===== src/rtl/fifo_rd_stream.sv =====
// rtl/fifo_rd_stream.sv - async FIFO read-side stage: rinc/rempty pop interface to registered valid/ready stream
// Pops ahead into a small circular prefetch buffer; m_ready never reaches rinc combinationally.
module fifo_rd_stream #(
    parameter int DSIZE     = 8,
    parameter int BUF_DEPTH = 3
) (
    input  logic             rclk,
    input  logic             rrst_n,
    input  logic             rempty,
    output logic             rinc,
    input  logic [DSIZE-1:0] rdata,
    output logic             m_valid,
    input  logic             m_ready,
    output logic [DSIZE-1:0] m_data,
    output logic [2:0]       buf_cnt
);

    localparam int            IW       = $clog2(BUF_DEPTH);
    localparam logic [IW-1:0] LAST_IDX = IW'(BUF_DEPTH - 1);
    localparam logic [3:0]    DEPTH4   = 4'(BUF_DEPTH);

    logic [DSIZE-1:0] mem_q [BUF_DEPTH];
    logic [DSIZE-1:0] mem_d [BUF_DEPTH];
    logic [IW-1:0]    head_q, head_d;
    logic [IW-1:0]    tail_q, tail_d;
    logic [2:0]       cnt_q, cnt_d;
    logic             inflight_q, inflight_d;
    logic             run_q, run_d;
    logic [DSIZE-1:0] m_data_q, m_data_d;

    logic             pop;
    logic             capture;
    logic             transfer;
    logic [3:0]       occ_sum;

    function automatic logic [IW-1:0] wrap_inc(input logic [IW-1:0] idx);
        return (idx == LAST_IDX) ? '0 : idx + 1'b1;
    endfunction

    always_comb begin
        // run_q holds pops off until the first edge after reset release
        occ_sum    = {1'b0, cnt_q} + {3'b000, inflight_q};
        pop        = run_q & ~rempty & (occ_sum < DEPTH4);
        capture    = inflight_q;
        transfer   = (cnt_q != 3'd0) & m_ready;

        run_d      = 1'b1;
        inflight_d = pop;

        mem_d = mem_q;
        if (capture) begin
            mem_d[tail_q] = rdata;
        end

        tail_d = capture  ? wrap_inc(tail_q) : tail_q;
        head_d = transfer ? wrap_inc(head_q) : head_q;
        cnt_d  = cnt_q + {2'b00, capture} - {2'b00, transfer};

        // Head register follows the post-edge head slot, including a word written this edge
        m_data_d = (cnt_d != 3'd0) ? mem_d[head_d] : m_data_q;
    end

    always_ff @(posedge rclk or negedge rrst_n) begin
        if (!rrst_n) begin
            for (int i = 0; i < BUF_DEPTH; i++) begin
                mem_q[i] <= '0;
            end
            head_q     <= '0;
            tail_q     <= '0;
            cnt_q      <= 3'd0;
            inflight_q <= 1'b0;
            run_q      <= 1'b0;
            m_data_q   <= '0;
        end else begin
            for (int i = 0; i < BUF_DEPTH; i++) begin
                mem_q[i] <= mem_d[i];
            end
            head_q     <= head_d;
            tail_q     <= tail_d;
            cnt_q      <= cnt_d;
            inflight_q <= inflight_d;
            run_q      <= run_d;
            m_data_q   <= m_data_d;
        end
    end

    assign rinc    = pop;
    assign m_valid = (cnt_q != 3'd0);
    assign m_data  = m_data_q;
    assign buf_cnt = cnt_q;

endmodule


===== config.mk =====
export PLATFORM = ihp-sg13g2
export DESIGN_NAME = fifo_rd_stream
export DESIGN_NICKNAME = d
export VERILOG_FILES = /design/src/rtl/fifo_rd_stream.sv
export SDC_FILE = /design/constraint.sdc
export NUM_CORES = 1
export LEC_CHECK = 0
export ABC_AREA = 1
export BUFFER_PORTS_ARGS = -buffer_cell sg13g2_buf_4
export CORE_MARGIN = 24
export CORE_UTILIZATION = 30
export DETAILED_ROUTE_END_ITERATION = 10
export PLACE_DENSITY = 0.58
export SLEW_MARGIN = 10
export SYNTH_ARGS = -nofsm -noshare
export SYNTH_HDL_FRONTEND = slang
export SYNTH_SLANG_ARGS = --single-unit

===== constraint.sdc =====
create_clock -name rclk -period 2.25 [get_ports rclk]
set_clock_uncertainty 0.2 [all_clocks]
set_input_delay 0.225 -clock rclk [delete_from_list [all_inputs] [get_ports rclk]]
set_output_delay 0.225 -clock rclk [all_outputs]
set_load 0.02 [all_outputs]

# --- After elaboration in Yosys (flattened, before gate mapping) ---
# Cells that the tools add are included.
op_classes:
  add_sub_neg: 5
  n_lt_le_gt_ge: 4
  n_eq_ne: 2
  muxes: 10
  bitwise_logic: 6
  reduce_logical: 3
op_table:
  columns: ["op", "n"]
  rows:
  - ["$bwmux 24", 1]
  - ["$mux 24", 1]
  - ["$mux 8", 3]
  - ["$bmux 8 s2", 1]
  - ["$demux 8 s2", 1]
  - ["$ge 3x3->1 const B", 2]
  - ["$mux 2", 3]
  - ["$not 2->3", 2]
  - ["$reduce_bool 3->1", 2]
  - ["$add 2x1->2 const B", 2]
  - ["$add 3x1->4", 1]
  - ["$eq 2x2->1 const B", 2]
  - ["$lt 4x2->1 const B", 1]
  - ["$add 3x1->3", 1]
  - ["$and 1x1->1", 3]
  - ["$lt 3x1->1 const B", 1]
  - ["$sub 3x1->3", 1]
  - ["$logic_and 1x1->1", 1]
  - ["$not 1->1", 1]
word_totals:
  ff_bits: 41
  in_bits: 12
  output_inout_bits: 13
  wordCells: 39

# --- Logic depth before layout (Yosys ltp) ---
# Gate-level depths: netlist of run 1.
logic_depth:
  depth_word: 10
  ltp_mapped: 13
  depth_no_buf: 13

# --- Worst setup path before layout of run 1 ---
# OpenSTA, ideal clock, no wires.
synth_timing:
  kind: "register to register"
  start: "register cnt_q[1] (netlist: buf_cnt[1])"
  end: "register m_data_q[0] (netlist: m_data[0])"
  setup_ps: 120
  t_arrival_ps: 1140
  required_time_ps: 1930
  setup_slack_ps: 790
  stages_incl_launch_ff: 10
  n_path_buf: 0
  period_less_slack_ps: 1460
  path_cell_list: "dfrbpq_1 nor2_2 nand2_2 nand3_1 xnor2_1 xor2_1 nor2_2 nand2_2 nand2_1 nand2_1"
synth_lines:
  columns: ["item", "line", "text"]
  rows:
  - ["from (decl)", "26", "logic [2:0] cnt_q, cnt_d;"]
  - ["from (signal assigned)", "80", "cnt_q <= cnt_d;"]
  - ["$reduce_bool 3->1", null, null]
  - ["net m_valid", "12", "output logic m_valid,"]
  - ["$and 1x1->1", "45", "transfer = (cnt_q != 3'd0) & m_ready;"]
  - ["$sub 3x1->3", "57", "cnt_d = cnt_q + {2'b00, capture} - {2'b00, transfer};"]
  - ["net cnt_d[1]", "26", null]
  - ["$reduce_bool 3->1", "60", "m_data_d = (cnt_d != 3'd0) ? mem_d[head_d] : m_data_q;"]
  - ["to (signal assigned)", "83", "m_data_q <= m_data_d;"]
  - ["to (decl)", "29", "logic [DSIZE-1:0] m_data_q, m_data_d;"]
# The timed path passes the listed nets, and every way through them passes these cells. The select of a mux whose other input is x is not followed.
# A chain may end at the register's enable or synchronous reset.

# --- Final worst setup path of run 1 ---
layout_timing:
  start: "register cnt_q[0] (netlist: buf_cnt[0])"
  end: "register m_data_q[4] (netlist: m_data[4])"
layout_via:
  elab_chain_cells: 7
layout_rtl:
  columns: ["item"]
  rows:
  - ["branches (longest 7 deep; another with $add 3x1->3)"]
# Parallel ways; which one is timed is not known. The select of a mux whose other input is x is not followed.

==> results of run 1 <==
==> flip-flops by register name, summed over array words and instances (netlist names) <==
name,cells
mem_q,24
m_data,8
buf_cnt,3
head_q,2
tail_q,2
capture,1
run_q,1
==> per-layer routing <==
metal,part of all wire,GRT usage
Metal5,0,0
Metal2,0.52,0.0927
Metal3,0.48,0.0640
Metal4,0.0058,0
==> cells by family (layout without fill, tap and decap cells) <==
group,Yosys count,after routing,synth area share
AOI/OAI and AO/OA,40,40,0.104
xor gates and xnor gates,4,4,0.0167
buffers and inverters,43,98,0.0750
DFF,41,41,0.577
other,1,1,0.00208
and+or+nand+nor,96,96,0.225
==> worst max-delay path, stage by stage, from the launching register on <==
cell and delay, ns:
dfrbpq_1 0.28, inv_8 0.05, nand2_2 0.06, nand3_1 0.11
xnor2_1 0.14, nand2_1 0.09, nand2_1 0.04, nand2_1 0.06
nand2_2 0.05, buf_1 0.15, nand2_2 0.14, nand2_1 0.06
nand2_1 0.05
==> placed cells by master, fill, tap and decap left out <==
master	n
nand2_1	29
dfrbpq_1	41
nor3_1	6
nor2_1	34
nand2b_1	1
xor2_1	2
dlygate4sd3_1	2
buf_1	18
inv_2	1
nand3_1	12
nor2b_2	1
nand2_2	10
inv_1	43
nor4_1	1
buf_4	33
o21ai_1	11
tiehi	1
a21oi_1	29
inv_8	1
xnor2_1	2
nor2_2	2
==> through the flow <==
stage               std cells  power (mW)
detailed placement        262        2.59
global placement          262        2.58
finish                    280        2.90
global route              280        3.12
CTS                       280        2.94
floorplan                 225        2.23
==> area by class of cell <==
type,instances,area [um2],share of cell area
clock inverters,7,38.1,0.00924
flip-flops and latches,41,2010,0.487
repair buffers,44,512,0.124
clock buffers,9,131,0.0317
inverters,38,221,0.0537
multi-input cells,140,1200,0.292
tie cells,1,7.26,0.00176
==> path summary, 6_finish.rpt <==
path,from,end,slack [ns],depth (start not counted)
setup / recovery,buf_cnt[0],m_data[4],0.66,12
hold / removal,rdata[7],mem_q[23],0.04,3
setup reg to reg,buf_cnt[0],m_data[4],0.66,12
hold reg to reg,run_q,capture,0.08,2
max in group asynchronous,rrst_n,m_data[3],0.93,4
min in group asynchronous,rrst_n,tail_q[0],0.37,2
==> power groups by stage <==
stage	clock network (mW)	registers (mW)	logic (mW)
2_1_floorplan	0	1.63	0.594
6_report	0.331	1.59	0.973
3_5_place_dp	0	1.60	0.986
3_3_place_gp	0	1.60	0.977
4_1_cts	0.344	1.59	0.999
5_1_grt	0.377	1.62	1.12
==> repair_timing <==
item | in CTS | in global routing
endpoints found under the hold margin | 6 | 0
resized for setup | 0 | 0
hold buffers | 2 | 0
==> impl_metrics.json, run 1 <==
{
  "drc": 0,
  "dpl_worst_slack_ns": 0.649,
  "min-delay-path-class": "in2reg",
  "grt_pass1_vias": 1655,
  "clk_latency_ns": 0.23,
  "synth_common_cells": "dfrbpq_1, inv_1, nor2_1, a21oi_1, nand2_1",
  "postCtsSetupBuffers": 0,
  "antenna_found_initial": 0,
  "post-route-period-util": 0.706,
  "critPathCaptureType": "flop",
  "fin_util": 0.376,
  "nets": 287,
  "share_seq_of_total_power": 0.549,
  "dp_hpwl_um": 4730,
  "hold_viol_final": 0,
  "relSlewSlack": 0.903,
  "p_int_mw": 2.03,
  "power.share.switching": 0.297,
  "fin_ws_ns": 0.661,
  "htreeDepth": 3,
  "max_freq_mhz": 629,
  "final_period_minus_worst_setup_slack_ns": 1.59,
  "nFillCells": 722,
  "io_buffers": 24,
  "wirelength_um": 6160,
  "synth_area_leaders": "dfrbpq_1, a21oi_1, nor2_1",
  "post-synth-top-count-cell": "dfrbpq_1",
  "wl_metal2_um": 3190,
  "syn_area_mm2": 0.00348,
  "p_switching_mw": 0.861,
  "worst_pin_slew_ns": 0.244,
  "start_util": 0.317,
  "synth_top_area_share": 0.577,
  "core_area_mm2": 0.0110,
  "path_class": "reg2reg",
  "syn_nets": 237,
  "yosysWarnings": 1,
  "p_leak_nw": 444,
  "drive_above_1_share": 0.171,
  "avgSynthCellArea_um2": 15.5,
  "worst_hold_slack_ns": 0.0438,
  "die_height_um": 156,
  "ys.flop_type": "dfrbpq_1",
  "grt_pass1_wl_um": 10200,
  "drv_cap": 0,
  "yosysSeqAreaShare": 0.577,
  "grt_usage": 0.0384,
  "rows": 27,
  "synthDistinctLibCells": 20,
  "power_density_mw_per_mm2": 702,
  "wl_metal4_um": 36,
  "n_antenna_cell": 0,
  "drv_fanout": 0,
  "drtIter0Drc": 75,
  "cts_sinks": 41,
  "cts_tree": "done",
  "synth_top_area_cell": "dfrbpq_1",
  "cts_root_buf": "buf_4",
  "die_area_mm2": 0.0243,
  "final_cell_area_mm2": 0.00412,
  "rsz0062_at_grt": "false",
  "slew_viol_final": 0,
  "status": "complete, no violations",
  "finalSetupTns_ns": 0,
  "die_w_um": 156,
  "finalSetupViolCount": 0,
  "antenna_left": 0,
  "routed-wl-metal3_um": 2930,
  "clk_path_buf_depth": 2,
  "required_ns": 2.17,
  "cp_max_fo": 8,
  "placed_area_mm2": 0.00392,
  "cts_buffers": 9,
  "grt_overflow_total": 0,
  "grt_max_degree": 9,
  "start_kind": "flop",
  "area_growth_syn_to_layout_pct": 18.4,
  "num_vias": 1513,
  "place_congestion": 0.463,
  "drt_pass1_iterations": 4,
  "power.share.clock": 0.114,
  "ys_ff_latch": 41,
  "ir_worst_vdd_v": 0.00643,
  "synth_cells": 225,
  "io_pins": 25,
  "path_clk_slew_ns": 0.04,
  "critPathArrivalTime_ns": 1.51,
  "nWellTaps": 0,
  "p_comb_frac": 0.336,
  "routed_via_density": 5.40,
  "wl_per_cell_um": 22.0
}
Note: power is estimated with default switching activity, not from simulation.
==> inputs of run 2 (changes only) <==
--- a/config.mk
+++ b/config.mk
@@ -5,7 +5,7 @@
 export SDC_FILE = /design/constraint.sdc
 export NUM_CORES = 1
 export LEC_CHECK = 0
-export ABC_AREA = 1
+export ABC_AREA = 0
 export BUFFER_PORTS_ARGS = -buffer_cell sg13g2_buf_4
 export CORE_MARGIN = 24
 export CORE_UTILIZATION = 30
==> constraint.sdc (replaced) <==
create_clock -name rclk -period 1.5 [get_ports rclk]
set_clock_uncertainty 0.2 [all_clocks]
set_input_delay 0.15 -clock rclk [delete_from_list [all_inputs] [get_ports rclk]]
set_output_delay 0.15 -clock rclk [all_outputs]
set_load 0.02 [all_outputs]
==> run 2 against run 1 <==
First-iteration DRC count down 21%. Clock power is 49% higher. Fmax increased by 12%. Cell count unchanged. Synthesized area is 7.8% higher. Critical path depth is 5 lower. Global-route usage up 0.28 points. Worst setup slack worse by 0.58 ns. Largest cell class unchanged.
==> impl_metrics.json, run 2 <==
{
  "clk_path_buf_depth": 2,
  "yosysSeqAreaShare": 0.535,
  "final_period_minus_worst_setup_slack_ns": 1.42,
  "start_util": 0.317,
  "syn_nets": 218,
  "power_density_mw_per_mm2": 947,
  "cp-startpoint": "buf_cnt[1]",
  "status": "complete, no violations",
  "drt_pass1_iterations": 4,
  "max_freq_mhz": 706,
  "critPathCaptureType": "flop",
  "worst_pin_slew_ns": 0.263,
  "yosys-mux-area-fraction": 0.116,
  "synth_top_area_cell": "dfrbpq_1",
  "drc": 0,
  "wirelength_um": 7450,
  "finalSetupTns_ns": 0,
  "finalSetupViolCount": 0,
  "placedCellCount": 251,
  "post-route-period-util": 0.945,
  "io_buffers": 24,
  "grt_max_degree": 9,
  "start_kind": "flop",
  "p_leak_nw": 475,
  "slew_viol_final": 0,
  "cts_tree": "done",
  "rsz0062_at_grt": "false",
  "fin_cells": 280,
  "required_ns": 1.40,
  "synth-simple-area-share": 0.136,
  "grt_pass1_vias": 1837,
  "antenna_found_initial": 0,
  "io_pins": 25,
  "grt_usage": 0.0412,
  "crit-reg2reg-launch": "buf_cnt[1]",
  "grt_pass1_wl_um": 12000,
  "min-delay-path-class": "in2reg",
  "cts_buffers": 9,
  "cp_max_fo": 7,
  "dp_hpwl_um": 5600,
  "drv_fanout": 0,
  "synthDistinctLibCells": 28,
  "area_growth_syn_to_layout_pct": 23.3,
  "nWellTaps": 0,
  "ir_worst_vdd_v": 0.00897,
  "p_switching_mw": 1.17,
  "drv_cap": 0,
  "die_area_mm2": 0.0256,
  "ys.flop_type": "dfrbpq_1",
  "p_comb_frac": 0.354,
  "synth_compound_area_frac": 0.139,
  "synth_top_area_share": 0.535,
  "fin_util": 0.391,
  "rows": 28,
  "synth_common_cells": "dfrbpq_1, o21ai_1, mux2_1, inv_1, nand2_1",
  "hold_start": "m_ready",
  "fin_ws_ns": 0.0826,
  "p_int_mw": 3.21,
  "place_congestion": 0.479,
  "avgSynthCellArea_um2": 18.2,
  "critPathArrivalTime_ns": 1.32,
  "synthXorXnorAreaFrac": 0.00773,
  "clk_latency_ns": 0.23,
  "hold_viol_final": 0,
  "num_vias": 1677,
  "synth_area_leaders": "dfrbpq_1, mux2_1, o21ai_1",
  "routed_via_density": 5.99,
  "cts_sinks": 41,
  "drive_above_1_share": 0.164,
  "wl_per_cell_um": 26.6,
  "layout_common_cells": "dfrbpq_1, buf_4, o21ai_1",
  "synth_comb_area_leader": "compound AO/OA/AOI/OAI gates",
  "relSlewSlack": 0.895,
  "die_w_um": 160,
  "grt_overflow_total": 0,
  "dpl_worst_slack_ns": 0.0117,
  "drtIter0Drc": 59,
  "top_register": "mem_q",
  "path_class": "reg2reg",
  "power.share.switching": 0.267,
  "syn_area_mm2": 0.00375,
  "n_antenna_cell": 0,
  "die_height_um": 160,
  "core_area_mm2": 0.0118,
  "nFillCells": 757,
  "yosysWarnings": 1,
  "synth_cells": 206,
  "post-synth-top-count-cell": "dfrbpq_1",
  "nets": 287,
  "path_clk_slew_ns": 0.05,
  "antenna_left": 0,
  "largest_register_ffs": 24,
  "layout_commonest_cell": "dfrbpq_1",
  "htreeDepth": 3,
  "power.share.clock": 0.112,
  "ys_ff_latch": 41,
  "cts_root_buf": "buf_4",
  "share_seq_of_total_power": 0.534
}
## run 2: power by group through the flow
stage | logic (mW) | clock network [mW] | registers [mW]
finish | 1.55 | 0.493 | 2.34
global route | 1.72 | 0.547 | 2.38
CTS | 1.53 | 0.506 | 2.35
detailed placement | 1.50 | 0 | 2.37
global placement | 1.49 | 0 | 2.35
floorplan | 0.949 | 0 | 2.40
## run 2: path summary, 6_finish.rpt
check                                  end  slack [ns]  depth (start not counted)
worst max-delay path             m_data[6]        0.08                          7
worst min-delay path            buf_cnt[2]        0.02                          4
worst max register to register   m_data[6]        0.08                          7
worst min register to register     capture        0.09                          1
max in group asynchronous        m_data[5]        0.49                          3
min in group asynchronous         mem_q[7]        0.31                          2
## run 2: cells by family (layout without fill, tap and decap cells)
logic type,count (synthesis),count (layout)
compound gates,52,52
xor+xnor,2,2
mux,24,24
flops,41,41
buf+inv,35,109
simple gates,51,51
other cells,1,1
## run 2: routing by layer
layer | GRT usage | up-vias | wire, um
Metal1 | - | 900 | -
Metal2 | 0.104 | 750 | 4010
Metal3 | 0.0653 | 27 | 3310
Metal4 | 0 | 0 | 128
Metal5 | 0 | - | 0
## run 2: stage by stage
step | total power, mW | instance area, um2 | hold WS [ns]
6_report | 4.39 | 4630 | 0.0178
3_3_place_gp | 3.84 | 4240 | 0.0752
5_1_grt | 4.65 | 4630 | 0.0188
4_1_cts | 4.39 | 4600 | 0.00707
3_5_place_dp | 3.87 | 4240 | 0.0793
2_1_floorplan | 3.34 | 3750 | 0.0456
## run 2: what timing repair did
action / in CTS / in global routing
setup endpoints to repair: 4 / 8
resized for setup: 1 / 5
setup buffers: 0 / 2
pin swaps: 0 / 3
hold endpoints to repair: 36 / 0
hold buffers: 11 / 0
## run 2: cell type report
cell class                      instances  area [um2]  share of cell area
Clock buffer                            9         131              0.0282
Timing Repair Buffer                   73         833               0.180
Clock inverter                          7        38.1             0.00823
Tie cell                                1        7.26             0.00157
Sequential cell                        41        2010               0.434
Inverter                               20         109              0.0235
Multi-Input combinational cell        129        1500               0.325
## run 2: worst max-delay path, stage by stage (launching register included)
cell and delay (ns):
dfrbpq_1 0.21, or3_1 0.21, nand3_1 0.07, buf_4 0.11, buf_1 0.15, a221oi_1 0.09, nand3b_1 0.15, o21ai_1 0.11
==> inputs of run 3 (changes only) <==
--- a/config.mk
+++ b/config.mk
@@ -10,6 +10,7 @@
 export CORE_MARGIN = 24
 export CORE_UTILIZATION = 30
 export DETAILED_ROUTE_END_ITERATION = 10
+export HOLD_SLACK_MARGIN = 0.05
 export PLACE_DENSITY = 0.58
 export SLEW_MARGIN = 10
 export SYNTH_ARGS = -nofsm -noshare
==> run 3 against run 2 <==
Die area stayed put. Worst setup slack got worse by 0.0028 ns. Global-route usage barely moved. Flip-flop and latch count unchanged. Wire length hardly changed. Sequential power is essentially flat. Final area rose by 1.6%. Cell count is 1.4% higher. Count of clock-buffer cells in the layout is the same. Sequential share of layout area fell by 0.69 points. First-iteration DRC count is 59% higher. Combinational power about the same. Critical endpoint unchanged.
==> impl_metrics.json, run 3 (synthesized netlist as in run 2, its figures left out) <==
{
  "top_register": "mem_q",
  "grt_pass1_vias": 1867,
  "slew_viol_final": 0,
  "multi_input_area_mm2": 0.00150,
  "drtIter0Drc": 94,
  "largest_register_ffs": 24,
  "path_class": "reg2reg",
  "io_buffers": 24,
  "post-route-period-util": 0.947,
  "cts_sinks": 41,
  "clk_latency_ns": 0.24,
  "num_vias": 1722,
  "p_leak_nw": 472,
  "area_growth_syn_to_layout_pct": 25.3,
  "finalSetupViolCount": 0,
  "n_antenna_cell": 0,
  "cp_max_fo": 7,
  "drt_pass1_iterations": 4,
  "cts_root_buf": "buf_4",
  "ir_worst_vdd_v": 0.00907,
  "drc": 0,
  "status": "complete, no violations",
  "layout_common_cells": "dfrbpq_1, buf_4, o21ai_1",
  "drv_fanout": 0,
  "routed-wl-metal3_um": 3320,
  "grt_max_degree": 9,
  "path_clk_slew_ns": 0.04,
  "rows": 28,
  "reg2reg_slack_ns": 0.08,
  "start_kind": "flop",
  "final_period_minus_worst_setup_slack_ns": 1.42,
  "r2r_end": "m_data[6]",
  "grt_pass1_wl_um": 12100,
  "wl_metal2_um": 3910,
  "core_area_mm2": 0.0118,
  "wl_metal4_um": 218,
  "wirelength_um": 7460,
  "crit-reg2reg-launch": "buf_cnt[1]",
  "antenna_found_initial": 0,
  "reg2regPathDepth": 7,
  "critPathArrivalTime_ns": 1.32,
  "antenna_left": 0,
  "die_area_mm2": 0.0256,
  "hold_viol_final": 0,
  "nFillCells": 749,
  "drive_above_1_share": 0.162,
  "required_ns": 1.40,
  "start_util": 0.317,
  "cts_tree": "done",
  "worstHoldPathCells": 1,
  "crit_slowest_cell": "dfrbpq_1",
  "power_density_mw_per_mm2": 938,
  "wl_per_cell_um": 26.3,
  "max_freq_mhz": 704,
  "layout_commonest_cell": "dfrbpq_1",
  "whs_endpoint": "capture",
  "final_cell_area_mm2": 0.00470,
  "nets": 291,
  "max_stage_delay_ns": 0.21,
  "die_w_um": 160,
  "dp_hpwl_um": 5600,
  "clk_path_buf_depth": 2,
  "hold_start": "run_q",
  "worst_hold_slack_ns": 0.0856,
  "min-delay-path-class": "reg2reg",
  "worst_pin_slew_ns": 0.264,
  "grt_usage": 0.0415,
  "nWellTaps": 0,
  "cts_buffers": 9,
  "total_power_mw": 4.41,
  "die_height_um": 160,
  "relSlewSlack": 0.895,
  "routed_via_density": 6.06,
  "crit_chain": "or3_1, nand3_1, buf_4, buf_1, a221oi_1, nand3b_1, o21ai_1",
  "place_congestion": 0.479,
  "placed_area_mm2": 0.00424,
  "grt_overflow_total": 0,
  "drv_cap": 0,
  "io_pins": 25,
  "seq_area_mm2": 0.00201,
  "htreeDepth": 3,
  "critPathCaptureType": "flop"
}
run 3: worst max-delay path by stage:
stage                from         to
5_1_grt        buf_cnt[2]  m_data[6]
3_5_place_dp      m_ready  m_data[3]
6_report       buf_cnt[1]  m_data[6]
2_1_floorplan  buf_cnt[1]  m_data[0]
3_3_place_gp      m_ready  m_data[5]
4_1_cts        buf_cnt[2]  m_data[3]
run 3: where the power goes:
group | internal (mW) | switching (mW) | total (mW)
Combinational | 0.814 | 0.763 | 1.58
Sequential | 2.19 | 0.150 | 2.34
Clock | 0.234 | 0.259 | 0.494
run 3: worst max-delay path: cells and delay by family (launching register included):
kind,cells,cell delay [ns]
and+or+nand+nor,3,0.42
buffers and inverters,2,0.25
DFF,1,0.21
AOI/OAI and AO/OA,2,0.20
run 3: timing repair:
| item | 4_1_cts | 5_1_grt |
|---|---|---|
| cloned | 0 | 0 |
| hold endpoints to repair | 39 | 0 |
| resized for setup | 1 | 5 |
| setup buffers | 0 | 1 |
| hold buffers | 16 | 0 |
| pin swaps | 0 | 3 |
| setup endpoints to repair | 4 | 8 |
run 3: stage by stage:
step,worst slack [ns],setup TNS [ns],utilization,instances
finish,0.0798,0,0.397,284
CTS,0.0150,0,0.395,283
global placement,0.0286,0,0.359,251
global route,-0.000148,-0.000148,0.397,284
floorplan,0.0148,0,-,206
detailed placement,0.0117,0,0.359,251
run 3: cell type report:
class                      count  area share
clock inverter                 7     0.00810
sequential                    41       0.427
multi-input combinational    129       0.320
clock buffer                   9      0.0278
timing repair buffer          77       0.193
tie                            1     0.00154
inverter                      20      0.0231
run 3: metal layers:
layer   share of wire  vias to the layer above  GRT usage
Metal2           0.52                      763      0.105
Metal4          0.029                        2          0
Metal5        0.00094                        -          0
Metal3           0.45                       47     0.0657
Metal1              -                      910          -
